$ cat config.mk
export PLATFORM = ihp-sg13g2
export DESIGN_NAME = frame_ram_arbiter
export DESIGN_NICKNAME = d
export VERILOG_FILES = /design/src/rtl/ram_arb_pkg.sv /design/src/rtl/arb_pick.sv /design/src/rtl/frame_ram_arbiter.sv
export SDC_FILE = /design/constraint.sdc
export NUM_CORES = 1
export LEC_CHECK = 0
export BUFFER_PORTS_ARGS = -buffer_cell sg13g2_buf_4
export CAP_MARGIN = 20
export CORE_MARGIN = 20
export CORE_UTILIZATION = 35
export CTS_CLUSTER_SIZE = 7
export DETAILED_ROUTE_END_ITERATION = 10
export PLACE_DENSITY_LB_ADDON = 0.12
export SLEW_MARGIN = 20
export SYNTH_ARGS = -nofsm -noshare
export SYNTH_HDL_FRONTEND = slang
export SYNTH_HIERARCHICAL = 1
export SYNTH_SLANG_ARGS = --single-unit
export TNS_END_PERCENT = 20
$ cat constraint.sdc
create_clock -name clk -period 0.9 [get_ports clk]
set_input_delay 0.09 -clock clk [delete_from_list [all_inputs] [get_ports clk]]
set_output_delay 0.09 -clock clk [all_outputs]
set_load 0.01 [all_outputs]
$ cat src/rtl/ram_arb_pkg.sv
// Shared encodings for the frame RAM arbiter: FSM states, requester indices.
package ram_arb_pkg;
  localparam int N_REQ   = 3;
  localparam int REQ_CAM = 0;
  localparam int REQ_GS  = 1;
  localparam int REQ_FLT = 2;

  typedef enum logic {IDLE = 1'b0, OWN = 1'b1} arb_state_e;

  function automatic logic [1:0] gnt2idx(input logic [N_REQ-1:0] g);
    gnt2idx = g[REQ_FLT] ? 2'(REQ_FLT) : (g[REQ_GS] ? 2'(REQ_GS) : 2'(REQ_CAM));
  endfunction
endpackage

$ cat src/rtl/arb_pick.sv
// Combinational winner select: camera first, then round-robin between
// grayscale and filter. Requesters in excl_i are not eligible.
module arb_pick
  import ram_arb_pkg::*;
(
  input  logic [N_REQ-1:0] req_i,
  input  logic [N_REQ-1:0] excl_i,
  input  logic [1:0]       rr_ptr_i,
  output logic [N_REQ-1:0] gnt_o,
  output logic             vld_o
);
  logic [N_REQ-1:0] cand;
  logic [1:0]       alt;

  assign cand  = req_i & ~excl_i;
  assign alt   = (rr_ptr_i == 2'(REQ_GS)) ? 2'(REQ_FLT) : 2'(REQ_GS);
  assign vld_o = |cand;

  always_comb begin
    gnt_o = '0;
    if (cand[REQ_CAM])       gnt_o[REQ_CAM]  = 1'b1;
    else if (cand[rr_ptr_i]) gnt_o[rr_ptr_i] = 1'b1;
    else if (cand[alt])      gnt_o[alt]      = 1'b1;
  end
endmodule

$ cat src/rtl/frame_ram_arbiter.sv
// Three-way arbiter in front of a single-port frame RAM with bounded bursts.
// Define CAM_PREEMPT_EN to let the camera take the RAM from a current owner.
module frame_ram_arbiter
  import ram_arb_pkg::*;
#(
  parameter int ADDR_W    = 17,
  parameter int DATA_W    = 16,
  parameter int MAX_BURST = 16
) (
  input  logic                      clk,
  input  logic                      rst_n,
  input  logic [N_REQ-1:0]          req,
  input  logic [N_REQ-1:0]          we,
  input  logic [N_REQ*ADDR_W-1:0]   addr,
  input  logic [N_REQ*DATA_W-1:0]   wdata,
  output logic [N_REQ-1:0]          gnt,
  output logic [N_REQ-1:0]          rvalid,
  output logic [DATA_W-1:0]         rdata,
  output logic                      ram_en,
  output logic                      ram_we,
  output logic [ADDR_W-1:0]         ram_addr,
  output logic [DATA_W-1:0]         ram_wdata,
  input  logic [DATA_W-1:0]         ram_rdata
);
  localparam int              CNT_W = $clog2(MAX_BURST + 1);
  localparam logic [CNT_W-1:0] MAX_C = CNT_W'(MAX_BURST);

  arb_state_e       state_q, state_d;
  logic [N_REQ-1:0] gnt_q, gnt_d, rvalid_q, rvalid_d;
  logic [CNT_W-1:0] cnt_q, cnt_d;
  logic [1:0]       rr_q, rr_d;
  logic [1:0]       own_idx;
  logic             beat, last_beat, others, preempt, do_arb;
  logic [N_REQ-1:0] pick_gnt;
  logic             pick_vld;

  arb_pick u_pick (
    .req_i   (req),
    .excl_i  (gnt_q),
    .rr_ptr_i(rr_q),
    .gnt_o   (pick_gnt),
    .vld_o   (pick_vld)
  );

  assign own_idx   = gnt2idx(gnt_q);
  assign beat      = |(req & gnt_q);
  assign last_beat = cnt_q >= (MAX_C - CNT_W'(1));
  assign others    = |(req & ~gnt_q);

`ifdef CAM_PREEMPT_EN
  assign preempt = req[REQ_CAM] & ~gnt_q[REQ_CAM];
`else
  assign preempt = 1'b0;
`endif

  assign ram_en    = beat;
  assign ram_we    = beat & we[own_idx];
  assign ram_addr  = addr[own_idx*ADDR_W +: ADDR_W];
  assign ram_wdata = wdata[own_idx*DATA_W +: DATA_W];
  assign rdata     = ram_rdata;
  assign gnt       = gnt_q;
  assign rvalid    = rvalid_q;
  // Read owner is captured at the beat, so rvalid follows the old owner across a handover.
  assign rvalid_d  = (beat & ~we[own_idx]) ? gnt_q : '0;

  always_comb begin
    state_d = state_q;
    gnt_d   = gnt_q;
    cnt_d   = cnt_q;
    rr_d    = rr_q;
    do_arb  = 1'b0;
    case (state_q)
      IDLE: do_arb = |req;
      OWN: begin
        if (!beat) begin
          do_arb = 1'b1;
        end else begin
          if (cnt_q != MAX_C) cnt_d = cnt_q + CNT_W'(1);
          if ((last_beat && others) || preempt) do_arb = 1'b1;
        end
      end
      default: state_d = IDLE;
    endcase
    if (do_arb) begin
      gnt_d   = pick_gnt;
      state_d = pick_vld ? OWN : IDLE;
      cnt_d   = '0;
      if (pick_gnt[REQ_GS])       rr_d = 2'(REQ_FLT);
      else if (pick_gnt[REQ_FLT]) rr_d = 2'(REQ_GS);
    end
  end

  always_ff @(posedge clk) begin
    if (!rst_n) begin
      state_q  <= IDLE;
      gnt_q    <= '0;
      cnt_q    <= '0;
      rr_q     <= 2'(REQ_GS);
      rvalid_q <= '0;
    end else begin
      state_q  <= state_d;
      gnt_q    <= gnt_d;
      cnt_q    <= cnt_d;
      rr_q     <= rr_d;
      rvalid_q <= rvalid_d;
    end
  end
endmodule

# --- Word-level counts from Yosys, hierarchy flattened ---
# Cells that the tools add are included.
totals:
  register_bits: 14
  in_bits: 123
  elab_cells: 59
  output_inout_bits: 57
classes:
  n_reduce_logical: 11
  add_sub_neg: 1
  bitwise_logic: 8
  n_mux: 23
  n_mul: 1
  shifts: 2
  n_eq_ne: 2
  magnitude_cmp: 6
op_table:
  columns: ["operator", "count"]
  rows:
  - ["51-bit by 8-bit variable part select with 17-bit output", 1]
  - ["48-bit by 7-bit variable part select with 16-bit output", 1]
  - ["1-bit two-way mux", 10]
  - ["2-bit two-way mux", 5]
  - ["2-bit by 3-bit < comparator with 1-bit output, second input constant", 3]
  - ["3-bit OR reduction", 3]
  - ["2-bit by 5-bit multiplier with 7-bit output, second input constant", 1]
  - ["3-bit AND", 2]
  - ["1-bit binary-select mux with 2-bit select", 3]
  - ["3-bit two-way mux", 2]
  - ["5-bit by 1-bit adder with 5-bit output, second input constant", 1]
  - ["5-bit by 4-bit greater-or-equal comparator with 1-bit output, second input constant", 1]
  - ["5-bit != test, second input constant", 1]
  - ["1-bit demux with 2-bit select", 2]
  - ["2-bit by 1-bit greater-or-equal comparator with 1-bit output, second input constant", 2]
  - ["2-bit AND reduction", 2]
  - ["1-bit logical AND", 3]
  - ["1-bit inverter", 3]
  - ["3-bit inverter", 1]
  - ["3-bit AND reduction", 1]
  - ["1-bit AND", 2]
  - ["2-bit by 1-bit == test with 1-bit output, second input constant", 1]
  - ["1-bit one-hot mux with 2 select lines", 1]
  - ["2-bit nonzero test", 1]
  - ["2-bit OR reduction", 1]

# --- Depth between registers and ports, before layout ---
# Gate-level depths: netlist (run 1).
logic_depth:
  depth_word: 11
  ltp_mapped: 6
  depth_no_buf: 6

# --- Modules after synthesis ---
# Netlist (run 1), hierarchy kept.
modules_own_cells:
  columns: ["module", "cells_per_inst", "area_each_um2", "seq_area_each_um2", "n_inst"]
  rows:
  - ["frame_ram_arbiter", 241, 2699.8, 685.8, 1]
  - ["arb_pick", 10, 134.3, 0.0, 1]

# --- Least setup slack after synthesis (run 1) ---
# No wires, ideal clock.
synth_path:
  kind: "register to register"
  start: "register gnt_q[1] (netlist: gnt[1])"
  end: "register cnt_q[1]"
  setup_ns: 0.123
  period_less_slack_ns: 0.989
  setup_slack_ns: -0.089
  required_time_ns: 0.777
  path_buffers: 1
  stages_incl_launch_ff: 7
  t_arrival_ns: 0.865
  cell_sequence: "dfrbpq_1 buf_8 a22oi_1 a21o_2 a21oi_2 o21ai_1 nor2_1"
synth_between:
  elab_chain_cells: 8
  word_cells_on_any_way: 11
  cone_classes: "mux: 3; bitwise: 3; reduce/logical: 5"
synth_lines:
  columns: ["element", "line_no", "rtl"]
  rows:
  - ["from (decl)", "frame_ram_arbiter.sv:29", "logic [N_REQ-1:0] gnt_q, gnt_d, rvalid_q, rvalid_d;"]
  - ["from (signal assigned)", "frame_ram_arbiter.sv:102", "gnt_q <= gnt_d;"]
  - ["3-bit inverter", "frame_ram_arbiter.sv:48", "assign others = |(req & ~gnt_q);"]
  - ["3-bit AND", "frame_ram_arbiter.sv:48", null]
  - ["3-bit OR reduction", "frame_ram_arbiter.sv:48", null]
  - ["1-bit logical AND", "frame_ram_arbiter.sv:79", "if ((last_beat && others) || preempt) do_arb = 1'b1;"]
  - ["1-bit two-way mux", "frame_ram_arbiter.sv:79", null]
  - ["1-bit two-way mux", "frame_ram_arbiter.sv:75", "if (!beat) begin"]
  - ["1-bit one-hot mux with 2 select lines", "frame_ram_arbiter.sv:72", "case (state_q)"]
  - ["2-bit OR reduction (no line)", null, null]
  - ["to (signal assigned)", "frame_ram_arbiter.sv:103", "cnt_q <= cnt_d;"]
  - ["to (decl)", "frame_ram_arbiter.sv:30", "logic [CNT_W-1:0] cnt_q, cnt_d;"]
# Parallel ways exist; a longest one is shown, timed or not.
# A chain may end at the register's enable or synchronous reset.

# --- Final worst setup path (run 1) ---
layout_path:
  start: "register gnt_q[1] (netlist: gnt[1])"
  end: "output port ram_wdata[8]"
layout_between:
  elab_chain_cells: 3
layout_lines:
  columns: ["element", "line_no", "rtl"]
  rows:
  - ["1-bit two-way mux", "ram_arb_pkg.sv:11", "gnt2idx = g[REQ_FLT] ? 2'(REQ_FLT) : (g[REQ_GS] ? 2'(REQ_GS) : 2'(REQ_CAM));"]
  - ["2-bit two-way mux", "ram_arb_pkg.sv:11", null]
  - ["48-bit by 7-bit variable part select with 16-bit output", "frame_ram_arbiter.sv:59", "assign ram_wdata = wdata[own_idx*DATA_W +: DATA_W];"]
  - ["to (decl)", "frame_ram_arbiter.sv:22", "output logic [DATA_W-1:0] ram_wdata,"]
# No other way between the ends.

==> results of run 1 <==
==> worst max-delay path, delay by kind of cell (launching register included) <==
family | cells | cell delay [ns]
buf+inv | 4 | 0.39
flops | 1 | 0.21
compound gates | 2 | 0.17
simple gates | 1 | 0.06
==> final timing paths <==
kind | startpoint | cells past startpoint | end
worst max-delay path | gnt[1] | 7 | ram_wdata[8]
worst min-delay path | we[2] | 3 | rvalid[2]
worst max register to register | gnt[1] | 7 | gnt[2]
worst min register to register | rr_q[0] | 2 | rr_q[0]
==> per-layer routing <==
metal	track usage, %	routed length [um]	vias to the layer above	share of wire [%]
Metal5	0	0	-	0
Metal4	0.1384	307	0	2.8
Metal3	12.02	4255	48	38
Metal2	23.45	6577	951	59
Metal1	-	-	1189	-
==> sequential cells by signal (all words and copies together) (netlist names) <==
| signal | cells |
|---|---|
| cnt_q | 5 |
| rvalid | 3 |
| gnt | 3 |
| state_q | 1 |
| rr_q | 2 |
==> kinds of logic (layout without fill, tap and decap cells) <==
group                     after synthesis  count (layout)  synth area share (%)
buffers and inverters                  35             205                 9.603
DFF                                    14              14                 24.20
other                                   1              14                0.2561
xor gates and xnor gates                4               4                 2.049
AOI/OAI and AO/OA                      81              81                 26.76
and+or+nand+nor                       114             114                 35.85
muxes                                   2               2                 1.280
==> cells in the mapped netlist <==
cell type,count
sg13g2_dfrbpq_1,14
sg13g2_nor4_1,1
sg13g2_o21ai_1,37
sg13g2_nand4_1,2
sg13g2_nor3_2,2
sg13g2_a21oi_2,1
sg13g2_a21o_2,1
sg13g2_xor2_1,3
sg13g2_buf_8,1
sg13g2_buf_1,30
sg13g2_nor2_1,7
sg13g2_inv_1,3
sg13g2_nor4_2,1
sg13g2_a21o_1,3
sg13g2_a22oi_1,1
sg13g2_nand2b_2,2
sg13g2_nor2b_2,4
sg13g2_nand3_1,3
sg13g2_tiehi,1
sg13g2_nor2b_1,36
sg13g2_nand3b_1,2
sg13g2_mux2_1,2
sg13g2_nand2_1,39
sg13g2_nor3_1,2
sg13g2_and2_1,7
sg13g2_nand2b_1,6
sg13g2_xnor2_1,1
sg13g2_a21oi_1,38
sg13g2_buf_4,1
==> per-stage QoR <==
step                setup TNS (ns)  instances
floorplan                  -0.3844        264
global placement           -0.5960        426
detailed placement          -1.044        426
CTS                         -5.136        431
global route                -8.873        434
finish                      -5.706        434
==> what timing repair did <==
item | CTS | global route
pin swaps | 10 | 17
cloned | 0 | 0
gates resized for setup | 52 | 29
setup buffers | 2 | 3
setup endpoints to repair | 46 | 48
==> power groups by stage <==
stage	combinational, W	sequential, W	clock (W)
3_3_place_gp	0.000920	0.000888	0
5_1_grt	0.00117	0.000877	0.000284
3_5_place_dp	0.000928	0.000888	0
6_report	0.00110	0.000877	0.000255
2_1_floorplan	0.000366	0.000890	0
4_1_cts	0.00102	0.000876	0.000263
==> cell type report <==
| cell class | instances | area [um^2] |
|---|---|---|
| Timing Repair Buffer | 199 | 2970 |
| Multi-Input combinational cell | 201 | 1992 |
| Fill cell | 364 | 1990 |
| Sequential cell | 14 | 689.5 |
| Tie cell | 14 | 101.6 |
| Clock buffer | 3 | 43.55 |
| Inverter | 3 | 16.33 |
==> run_summary.xml, run 1 <==
<?xml version="1.0" encoding="UTF-8"?>
<metrics>
  <group name="outcome">
    <metric name="status" unit="">complete, but fails checks</metric>
    <metric name="violations" unit="">setup timing</metric>
  </group>
  <group name="synthesis">
    <metric name="ys_seq_elements" unit="">14</metric>
    <metric name="syn_inst" unit="">251</metric>
    <metric name="synthesis.area_per_instance" unit="um^2">11.29</metric>
    <metric name="portion_of_the_post_synthesis_area_used_by_sequential_elements" unit="%">24.20</metric>
    <metric name="yosysWarningCount" unit="">4</metric>
    <metric name="synth_top_area_share" unit="%">24.20</metric>
    <metric name="synthDominantAreaCellType" unit="">sg13g2_dfrbpq_1</metric>
    <metric name="ys_types" unit="">29</metric>
    <metric name="synth_area_leaders" unit="">sg13g2_dfrbpq_1, sg13g2_a21oi_1, sg13g2_o21ai_1</metric>
    <metric name="synth_area" unit="mm^2">0.002834</metric>
  </group>
  <group name="power">
    <metric name="combPwrFrac" unit="%">49.2</metric>
    <metric name="power" unit="W">0.002228</metric>
    <metric name="internal-power" unit="W">0.001686</metric>
    <metric name="power.share.switching" unit="%">24.29</metric>
    <metric name="power.switching" unit="W">0.0005411</metric>
    <metric name="power_frac_clock" unit="%">11.4</metric>
    <metric name="leakage" unit="nW">192.8</metric>
    <metric name="sequentialPowerShare" unit="%">39.4</metric>
    <metric name="vdd_ir_drop_max" unit="mV">4.058</metric>
    <metric name="power_density" unit="mW/mm^2">383.2</metric>
  </group>
  <group name="drt">
    <metric name="wire_per_inst" unit="um">25.67</metric>
    <metric name="postRouteAntennaNets" unit="">0</metric>
    <metric name="vias" unit="">2188</metric>
    <metric name="drt-total-wl" unit="um">11140</metric>
    <metric name="drt_pass1_iterations" unit="">4</metric>
    <metric name="drc" unit="">0</metric>
    <metric name="drt_iter0_drc" unit="">127</metric>
    <metric name="avgViaCountPerCell" unit="">5.041</metric>
  </group>
  <group name="die">
    <metric name="core_region_area" unit="mm^2">0.007804</metric>
    <metric name="width_of_the_die" unit="um">130.0</metric>
    <metric name="design.die.area" unit="mm^2">0.01690</metric>
    <metric name="ioPinCount" unit="">180</metric>
    <metric name="initial_core_util" unit="%">36.32</metric>
    <metric name="tapCellCount" unit="">0</metric>
    <metric name="die_h" unit="um">130.0</metric>
    <metric name="placementRows" unit="">23</metric>
  </group>
  <group name="global_routing">
    <metric name="wire_length_of_the_first_global_routing_pass" unit="um">15730</metric>
    <metric name="grt_start_max_net_pins" unit="">9</metric>
    <metric name="first_global_vias" unit="">2049</metric>
    <metric name="globalRoute.totalOverflow" unit="">0</metric>
    <metric name="number_of_antenna_violations_at_the_first_check_in_global_routing" unit="">0</metric>
    <metric name="gr-usage-all-layers" unit="%">8.509</metric>
  </group>
  <group name="timing">
    <metric name="skew" unit="ns">0.001738</metric>
    <metric name="timing.final.ws_setup" unit="ns">-0.1962</metric>
    <metric name="timing_worst_slew_pin_value" unit="ns">0.1785</metric>
    <metric name="drv_fanout" unit="">0</metric>
    <metric name="achievable-frequency" unit="GHz">0.9123</metric>
    <metric name="final-hold-violation-count" unit="">0</metric>
    <metric name="setup_repair_after_global_routing_missed_its_margin" unit="">true</metric>
    <metric name="min_period_over_period" unit="%">121.8</metric>
    <metric name="finalMaxSlewViolations" unit="">0</metric>
    <metric name="final_period_demand_of_the_worst_path" unit="ns">1.096</metric>
    <metric name="finalSetupViolations" unit="">48</metric>
    <metric name="worst_slew_margin_rel" unit="%">92.88</metric>
    <metric name="fin_worst_hold_slack" unit="ns">0.1116</metric>
  </group>
  <group name="worst_setup_path">
    <metric name="cp.required" unit="ns">0.81</metric>
    <metric name="critPathMaxFanout" unit="">8</metric>
    <metric name="setup.worst_path.start_class" unit="">flop</metric>
    <metric name="cp_data_arrival_time" unit="ns">1.01</metric>
    <metric name="cp-end-kind" unit="">output pin</metric>
    <metric name="cp_cell_sequence" unit="">buf_8 -&gt; buf_16 -&gt; buf_2 -&gt; nor2b_2 -&gt; a21oi_2 -&gt; o21ai_1 -&gt; buf_4</metric>
    <metric name="timing_worst_setup_path_type" unit="">reg2out</metric>
    <metric name="slowest_stage" unit="">sg13g2_dfrbpq_2</metric>
    <metric name="timing.critical_path.slowest_cell_delay" unit="ns">0.21</metric>
    <metric name="r2r_slack" unit="ns">-0.19</metric>
  </group>
  <group name="final_layout">
    <metric name="layout.cells.most_common" unit="">sg13g2_buf_4</metric>
    <metric name="utilization" unit="%">74.49</metric>
    <metric name="drive_gt1_share" unit="%">51.15</metric>
    <metric name="fin_area" unit="mm^2">0.005813</metric>
    <metric name="fin_nets" unit="">559</metric>
    <metric name="areaGrowthSynthToFinish" unit="%">105.1</metric>
    <metric name="commonest_cells_after_routing_fill_and_taps_aside" unit="">sg13g2_buf_4, sg13g2_nand2_1, sg13g2_o21ai_1</metric>
    <metric name="diodes" unit="">0</metric>
  </group>
  <group name="clock_tree">
    <metric name="ctsHoldBuffers" unit="">0</metric>
    <metric name="cts_max_path_buffers" unit="">2</metric>
    <metric name="clock_sink_count" unit="">14</metric>
    <metric name="cts_bufs_inserted" unit="">3</metric>
    <metric name="cts.htree.levels" unit="">1</metric>
    <metric name="tritoncts" unit="">built</metric>
    <metric name="clock-root-buffer" unit="">sg13g2_buf_4</metric>
    <metric name="clock_edge_transition_at_the_registers_on_the_reported_setup_and_hold_paths" unit="ns">0.05</metric>
    <metric name="worstSkewPairLatency" unit="ns">0.18</metric>
  </group>
  <group name="place">
    <metric name="place_area" unit="mm^2">0.005198</metric>
    <metric name="io_buffers" unit="">147</metric>
    <metric name="dp_hpwl" unit="um">9421</metric>
    <metric name="dpl_worst_slack" unit="ns">-0.07824</metric>
    <metric name="gp_congestion" unit="">0.6515</metric>
  </group>
  <group name="flow_run">
    <metric name="timing.max_cap.violations" unit="">0</metric>
  </group>
  <group name="worst_hold_path">
    <metric name="worstHoldPathType" unit="">in2reg</metric>
  </group>
</metrics>
No activity file was read; power rests on OpenSTA's default activity.
==> inputs of run 2 (changes only) <==
- CORE_ASPECT_RATIO: default -> 1.25
==> run 2 against run 1 <==
Against the previous run: largest power group unchanged; critical path type unchanged; the flow still finishes with violations (setup timing); critical endpoint is now ram_we; power grew 3.1%; largest cell class unchanged; clock skew grew 0.0028 ns; sequential cell count is the same; register-to-register slack is essentially flat; routed wire length grew 4.8%.
==> run_summary.xml, run 2 (synthesis gave the netlist of run 1 again) <==
<?xml version="1.0" encoding="UTF-8"?>
<metrics>
  <group name="outcome">
    <metric name="status" unit="">complete, but fails checks</metric>
    <metric name="violations" unit="">setup timing</metric>
  </group>
  <group name="worst_setup_path">
    <metric name="critPathMaxFanout" unit="">3</metric>
    <metric name="rr_endpoint" unit="">rr_q[1]</metric>
    <metric name="cp_data_arrival_time" unit="ns">1.04</metric>
    <metric name="r2r_cells" unit="">6</metric>
    <metric name="timing_worst_setup_path_type" unit="">reg2out</metric>
    <metric name="timing.critical_path.slowest_cell_delay" unit="ns">0.21</metric>
    <metric name="worstSetupEndpoint" unit="">ram_we</metric>
    <metric name="cp-end-kind" unit="">output pin</metric>
    <metric name="setup.worst_path.start" unit="">gnt[1]</metric>
    <metric name="r2r_slack" unit="ns">-0.19</metric>
    <metric name="setup.worst_path.start_class" unit="">flop</metric>
    <metric name="worstSetupPathDepth" unit="">6</metric>
    <metric name="rr_startpoint" unit="">gnt[1]</metric>
    <metric name="cp_cell_sequence" unit="">buf_8 -&gt; a22oi_1 -&gt; buf_1 -&gt; nand2_2 -&gt; nor2b_2 -&gt; buf_4</metric>
    <metric name="gate_family_responsible_for_the_most_delay_along_the_worst_path" unit="">buffers and inverters</metric>
    <metric name="cp.required" unit="ns">0.81</metric>
    <metric name="worstPathBufferInverterCount" unit="">3</metric>
    <metric name="slowest_stage" unit="">sg13g2_dfrbpq_2</metric>
  </group>
  <group name="final_layout">
    <metric name="drive_gt1_share" unit="%">48.09</metric>
    <metric name="utilization" unit="%">79.33</metric>
    <metric name="largest_register" unit="">cnt_q</metric>
    <metric name="fin_nets" unit="">569</metric>
    <metric name="areaGrowthSynthToFinish" unit="%">112.0</metric>
    <metric name="diodes" unit="">0</metric>
    <metric name="layout.cells.most_common" unit="">sg13g2_buf_4</metric>
    <metric name="commonest_cells_after_routing_fill_and_taps_aside" unit="">sg13g2_buf_4, sg13g2_nand2_1, sg13g2_o21ai_1</metric>
    <metric name="final-instance-count-excl-fill" unit="">445</metric>
    <metric name="largest_register_ffs" unit="">5</metric>
  </group>
  <group name="drt">
    <metric name="drc" unit="">0</metric>
    <metric name="drt_iter0_drc" unit="">122</metric>
    <metric name="avgViaCountPerCell" unit="">5.184</metric>
    <metric name="drt-total-wl" unit="um">11680</metric>
    <metric name="wire_per_inst" unit="um">26.24</metric>
    <metric name="vias" unit="">2307</metric>
    <metric name="postRouteAntennaNets" unit="">0</metric>
    <metric name="drt_pass1_iterations" unit="">4</metric>
  </group>
  <group name="clock_tree">
    <metric name="clock_edge_transition_at_the_registers_on_the_reported_setup_and_hold_paths" unit="ns">0.05</metric>
    <metric name="worstSkewPairLatency" unit="ns">0.18</metric>
    <metric name="clock-root-buffer" unit="">sg13g2_buf_4</metric>
    <metric name="cts.htree.levels" unit="">1</metric>
    <metric name="ctsHoldBuffers" unit="">0</metric>
    <metric name="cts_max_path_buffers" unit="">2</metric>
    <metric name="clock_sink_count" unit="">14</metric>
    <metric name="cts_bufs_inserted" unit="">3</metric>
    <metric name="tritoncts" unit="">built</metric>
  </group>
  <group name="global_routing">
    <metric name="gr-usage-all-layers" unit="%">8.719</metric>
    <metric name="number_of_antenna_violations_at_the_first_check_in_global_routing" unit="">0</metric>
    <metric name="first_global_vias" unit="">2148</metric>
    <metric name="globalRoute.totalOverflow" unit="">0</metric>
    <metric name="grt_start_max_net_pins" unit="">9</metric>
    <metric name="wire_length_of_the_first_global_routing_pass" unit="um">15850</metric>
  </group>
  <group name="timing">
    <metric name="worst_slew_margin_rel" unit="%">92.97</metric>
    <metric name="finalSetupViolations" unit="">48</metric>
    <metric name="finalMaxSlewViolations" unit="">0</metric>
    <metric name="timing.final.ws_setup" unit="ns">-0.2304</metric>
    <metric name="setup_repair_after_global_routing_missed_its_margin" unit="">true</metric>
    <metric name="achievable-frequency" unit="GHz">0.8847</metric>
    <metric name="min_period_over_period" unit="%">125.6</metric>
    <metric name="drv_fanout" unit="">0</metric>
    <metric name="final.setup.tns" unit="ns">-7.028</metric>
    <metric name="skew" unit="ns">0.004532</metric>
    <metric name="timing_worst_slew_pin_value" unit="ns">0.1762</metric>
    <metric name="final_period_demand_of_the_worst_path" unit="ns">1.130</metric>
    <metric name="final-hold-violation-count" unit="">0</metric>
  </group>
  <group name="power">
    <metric name="internal-power" unit="W">0.001730</metric>
    <metric name="sequentialPowerShare" unit="%">38.2</metric>
    <metric name="power_density" unit="mW/mm^2">382.1</metric>
    <metric name="power_frac_clock" unit="%">12.0</metric>
    <metric name="power.share.switching" unit="%">24.66</metric>
    <metric name="power.switching" unit="W">0.0005663</metric>
    <metric name="leakage" unit="nW">165.2</metric>
    <metric name="combPwrFrac" unit="%">49.8</metric>
    <metric name="vdd_ir_drop_max" unit="mV">5.628</metric>
  </group>
  <group name="die">
    <metric name="initial_core_util" unit="%">37.41</metric>
    <metric name="width_of_the_die" unit="um">120.5</metric>
    <metric name="ioPinCount" unit="">180</metric>
    <metric name="placementRows" unit="">25</metric>
    <metric name="core_region_area" unit="mm^2">0.007575</metric>
    <metric name="design.die.area" unit="mm^2">0.01694</metric>
    <metric name="tapCellCount" unit="">0</metric>
    <metric name="die_h" unit="um">140.6</metric>
  </group>
  <group name="place">
    <metric name="placedCellCount" unit="">433</metric>
    <metric name="io_buffers" unit="">147</metric>
    <metric name="gp_congestion" unit="">0.5297</metric>
    <metric name="dpl_worst_slack" unit="ns">-0.1399</metric>
    <metric name="dp_hpwl" unit="um">9809</metric>
  </group>
  <group name="flow_run">
    <metric name="timing.max_cap.violations" unit="">0</metric>
  </group>
  <group name="worst_hold_path">
    <metric name="holdCritStartpoint" unit="">rst_n</metric>
    <metric name="worstHoldPathType" unit="">in2reg</metric>
  </group>
</metrics>
==> run 2: what timing repair did <==
| action | CTS | global route |
|---|---|---|
| setup buffers | 7 | 1 |
| hold endpoints to repair | 0 | 0 |
| resized for setup | 35 | 27 |
| pin swaps | 13 | 16 |
| setup endpoints to repair | 46 | 49 |
==> run 2: layout make-up <==
type / count / area, um^2
sequential: 14 / 689.5
inverter: 3 / 16.33
tie: 14 / 101.6
fill: 357 / 1566
multi-input combinational: 201 / 1967
timing repair buffer: 209 / 3184
clock buffer: 4 / 50.80
==> run 2: how the worst min path moves through the flow <==
stage	endpoint	slack [ns]	cells after the start
6_report	rvalid[2]	0.12	3
5_1_grt	rvalid[2]	0.13	3
4_1_cts	rvalid[2]	0.1	3
3_5_place_dp	rdata[2]	0.18	0
3_3_place_gp	rdata[2]	0.18	0
2_1_floorplan	rvalid[2]	0.18	2
==> run 2: worst register-to-register path: stages (launching register included) <==
cell and delay, ns:
sg13g2_dfrbpq_2 0.21, sg13g2_buf_8 0.08, sg13g2_a22oi_1 0.16, sg13g2_a21o_2 0.18, sg13g2_a21o_1 0.09, sg13g2_nand3b_1 0.14
sg13g2_a21o_1 0.14
==> run 2: power by group through the flow <==
stage,Combinational [W],Sequential [W],Clock [W]
6_report,0.00114,0.000877,0.000276
5_1_grt,0.00121,0.000877,0.000303
3_5_place_dp,0.000970,0.000889,0
3_3_place_gp,0.000952,0.000887,0
2_1_floorplan,0.000366,0.000890,0
4_1_cts,0.00106,0.000876,0.000282
==> run 2: metrics by stage <==
stage | cell area (um^2) | hold WS (ns) | power (W)
5_1_grt | 6009 | 0.1263 | 0.002395
3_3_place_gp | 5340 | 0.1800 | 0.001840
4_1_cts | 5752 | 0.09705 | 0.002218
6_report | 6009 | 0.1245 | 0.002296
2_1_floorplan | 2941 | 0.1840 | 0.001256
3_5_place_dp | 5354 | 0.1800 | 0.001858
==> run 2: routing by layer <==
layer   part of all wire, %  wire length [um]  GRT usage [%]
Metal3                   45              5284          13.80
Metal2                   52              6039          21.91
Metal4                  3.0               354        0.08373
Metal5                    0                 0              0
==> inputs of run 3 (changes only) <==
- GPL_TIMING_DRIVEN: default -> 0
==> run 3 against run 2 <==
Against the previous run: the flow still finishes with violations (setup timing); sequential power about the same; non-clock buffer count grew 13; clock power down 2%; power up 2.5%; clock-buffer cell count unchanged; sequential share of layout area down 0.25 points; critical path type unchanged; cell area increased by 2.3%; clock skew down 0.00062 ns; critical endpoint is now ram_addr[14]; routed wire length rose by 15%; sequential cell count is the same; via count rose by 4.2%; register-to-register slack about the same.
==> run_summary.xml, run 3 (synthesis gave the netlist of run 1 again) <==
<?xml version="1.0" encoding="UTF-8"?>
<metrics>
  <group name="outcome">
    <metric name="status" unit="">complete, but fails checks</metric>
    <metric name="violations" unit="">setup timing</metric>
  </group>
  <group name="clock_tree">
    <metric name="worstSkewPairLatency" unit="ns">0.18</metric>
    <metric name="clock-root-buffer" unit="">sg13g2_buf_4</metric>
    <metric name="cts.htree.levels" unit="">1</metric>
    <metric name="tritoncts" unit="">built</metric>
    <metric name="cts_bufs_inserted" unit="">3</metric>
    <metric name="ctsHoldBuffers" unit="">0</metric>
    <metric name="cts_max_path_buffers" unit="">2</metric>
    <metric name="clock_edge_transition_at_the_registers_on_the_reported_setup_and_hold_paths" unit="ns">0.05</metric>
    <metric name="clock_sink_count" unit="">14</metric>
  </group>
  <group name="place">
    <metric name="dp_hpwl" unit="um">10790</metric>
    <metric name="dpl_worst_slack" unit="ns">-0.3889</metric>
    <metric name="gp_congestion" unit="">0.5274</metric>
    <metric name="io_buffers" unit="">163</metric>
  </group>
  <group name="worst_setup_path">
    <metric name="timing.critical_path.slowest_cell_delay" unit="ns">0.20</metric>
    <metric name="cp_data_arrival_time" unit="ns">1.08</metric>
    <metric name="r2r_slack" unit="ns">-0.19</metric>
    <metric name="cp_cell_sequence" unit="">buf_8 -&gt; buf_16 -&gt; buf_16 -&gt; buf_16 -&gt; buf_16 -&gt; a21oi_1 -&gt; o21ai_1 -&gt; buf_4</metric>
    <metric name="timing_worst_setup_path_type" unit="">reg2out</metric>
    <metric name="cp-end-kind" unit="">output pin</metric>
    <metric name="slowest_stage" unit="">sg13g2_dfrbpq_2</metric>
    <metric name="r2r_cells" unit="">5</metric>
    <metric name="cp.required" unit="ns">0.81</metric>
    <metric name="setup.worst_path.start_class" unit="">flop</metric>
    <metric name="critPathMaxFanout" unit="">8</metric>
    <metric name="worstPathBufferInverterCount" unit="">6</metric>
    <metric name="crit_top_cell" unit="">sg13g2_buf_16</metric>
    <metric name="worstSetupPathDepth" unit="">8</metric>
    <metric name="gate_family_responsible_for_the_most_delay_along_the_worst_path" unit="">buffers and inverters</metric>
  </group>
  <group name="die">
    <metric name="ioPinCount" unit="">180</metric>
    <metric name="core_region_area" unit="mm^2">0.007575</metric>
    <metric name="width_of_the_die" unit="um">120.5</metric>
    <metric name="initial_core_util" unit="%">37.41</metric>
    <metric name="tapCellCount" unit="">0</metric>
    <metric name="die_h" unit="um">140.6</metric>
    <metric name="placementRows" unit="">25</metric>
    <metric name="design.die.area" unit="mm^2">0.01694</metric>
  </group>
  <group name="global_routing">
    <metric name="globalRoute.totalOverflow" unit="">0</metric>
    <metric name="first_global_vias" unit="">2372</metric>
    <metric name="number_of_antenna_violations_at_the_first_check_in_global_routing" unit="">0</metric>
    <metric name="gr-usage-all-layers" unit="%">10.09</metric>
    <metric name="wire_length_of_the_first_global_routing_pass" unit="um">18400</metric>
    <metric name="grt_start_max_net_pins" unit="">9</metric>
  </group>
  <group name="drt">
    <metric name="highest_layer" unit="">Metal5</metric>
    <metric name="vias" unit="">2404</metric>
    <metric name="detailroute.wirelength.metal4" unit="um">350</metric>
    <metric name="drt_pass1_iterations" unit="">5</metric>
    <metric name="drc" unit="">0</metric>
    <metric name="metal3WireLength" unit="um">6146</metric>
    <metric name="postRouteAntennaNets" unit="">0</metric>
    <metric name="drt-total-wl" unit="um">13410</metric>
    <metric name="drt_iter0_drc" unit="">110</metric>
    <metric name="drt-metal2-wl" unit="um">6908</metric>
    <metric name="avgViaCountPerCell" unit="">5.249</metric>
    <metric name="wire_per_inst" unit="um">29.27</metric>
  </group>
  <group name="timing">
    <metric name="drv_fanout" unit="">0</metric>
    <metric name="final.setup.tns" unit="ns">-8.863</metric>
    <metric name="timing.final.ws_setup" unit="ns">-0.2748</metric>
    <metric name="finalSetupViolations" unit="">48</metric>
    <metric name="setup_repair_after_global_routing_missed_its_margin" unit="">true</metric>
    <metric name="finalMaxSlewViolations" unit="">0</metric>
    <metric name="skew" unit="ns">0.003915</metric>
    <metric name="final-hold-violation-count" unit="">0</metric>
    <metric name="achievable-frequency" unit="GHz">0.8512</metric>
    <metric name="worst_slew_margin_rel" unit="%">88.70</metric>
    <metric name="final_period_demand_of_the_worst_path" unit="ns">1.175</metric>
    <metric name="fin_worst_hold_slack" unit="ns">0.1229</metric>
    <metric name="timing_worst_slew_pin_value" unit="ns">0.2834</metric>
    <metric name="min_period_over_period" unit="%">130.5</metric>
  </group>
  <group name="worst_hold_path">
    <metric name="worstHoldPathType" unit="">in2reg</metric>
    <metric name="min_delay_path_depth" unit="">3</metric>
  </group>
  <group name="final_layout">
    <metric name="layout.cells.most_common" unit="">sg13g2_buf_4</metric>
    <metric name="fin_nets" unit="">582</metric>
    <metric name="largest_register" unit="">cnt_q</metric>
    <metric name="areaGrowthSynthToFinish" unit="%">116.8</metric>
    <metric name="drive_gt1_share" unit="%">49.78</metric>
    <metric name="largest_register_ffs" unit="">5</metric>
    <metric name="commonest_cells_after_routing_fill_and_taps_aside" unit="">sg13g2_buf_4, sg13g2_nand2_1, sg13g2_o21ai_1</metric>
    <metric name="diodes" unit="">0</metric>
  </group>
  <group name="power">
    <metric name="power" unit="W">0.002354</metric>
    <metric name="leakage" unit="nW">165.4</metric>
    <metric name="vdd_ir_drop_max" unit="mV">4.477</metric>
    <metric name="power_density" unit="mW/mm^2">383.0</metric>
  </group>
  <group name="flow_run">
    <metric name="timing.max_cap.violations" unit="">0</metric>
  </group>
</metrics>
-- run 3: cell count changes in the layout (fill, tap and decap cells not counted), sizes merged --
cell	before	now
buf	213	226
-- run 3: routing by layer --
layer	up-vias	track usage, %
Metal4	2	0.1675
Metal2	1102	24.81
Metal1	1237	-
Metal5	-	0
Metal3	63	16.32
-- run 3: final timing paths --
check / end / start
hold reg to reg: rvalid[0] / gnt[0]
hold / removal: rvalid[2] / rst_n
setup / recovery: ram_addr[14] / gnt[1]
setup reg to reg: cnt_q[1] / gnt[0]
-- run 3: power by group --
part	total, W	internal (W)	switching, W
clock network	0.000270	0.000136	0.000134
registers	0.000879	0.000865	0.0000137
logic	0.00121	0.000745	0.000460
-- run 3: tightest hold or removal path: cells and delay by family --
kind          cells  cell delay, ns
simple gates      2            0.10
buf+inv           1            0.08
-- run 3: cell type report --
class / instances / area (um^2)
repair buffers: 190 / 2859
multi-input cells: 201 / 1983
inverters: 3 / 16.33
flip-flops and latches: 14 / 689.5
plain buffers: 32 / 444.5
clock buffers: 4 / 50.80
tie cells: 14 / 101.6
fillers: 323 / 1430
-- run 3: metrics by stage --
stage | utilization [%] | cells | area [um^2]
finish | 81.13 | 458 | 6145
global route | 81.13 | 458 | 6145
CTS | 80.14 | 453 | 6071
detailed placement | 71.40 | 441 | 5409
global placement | 70.06 | 427 | 5307
floorplan | - | 264 | 2941
-- run 3: what timing repair did --
| item | CTS | global route |
|---|---|---|
| endpoints found under the setup margin | 48 | 48 |
| hold endpoints to repair | 0 | 0 |
| gates resized for setup | 73 | 9 |
| pin swaps | 25 | 21 |
| setup buffers | 8 | 5 |
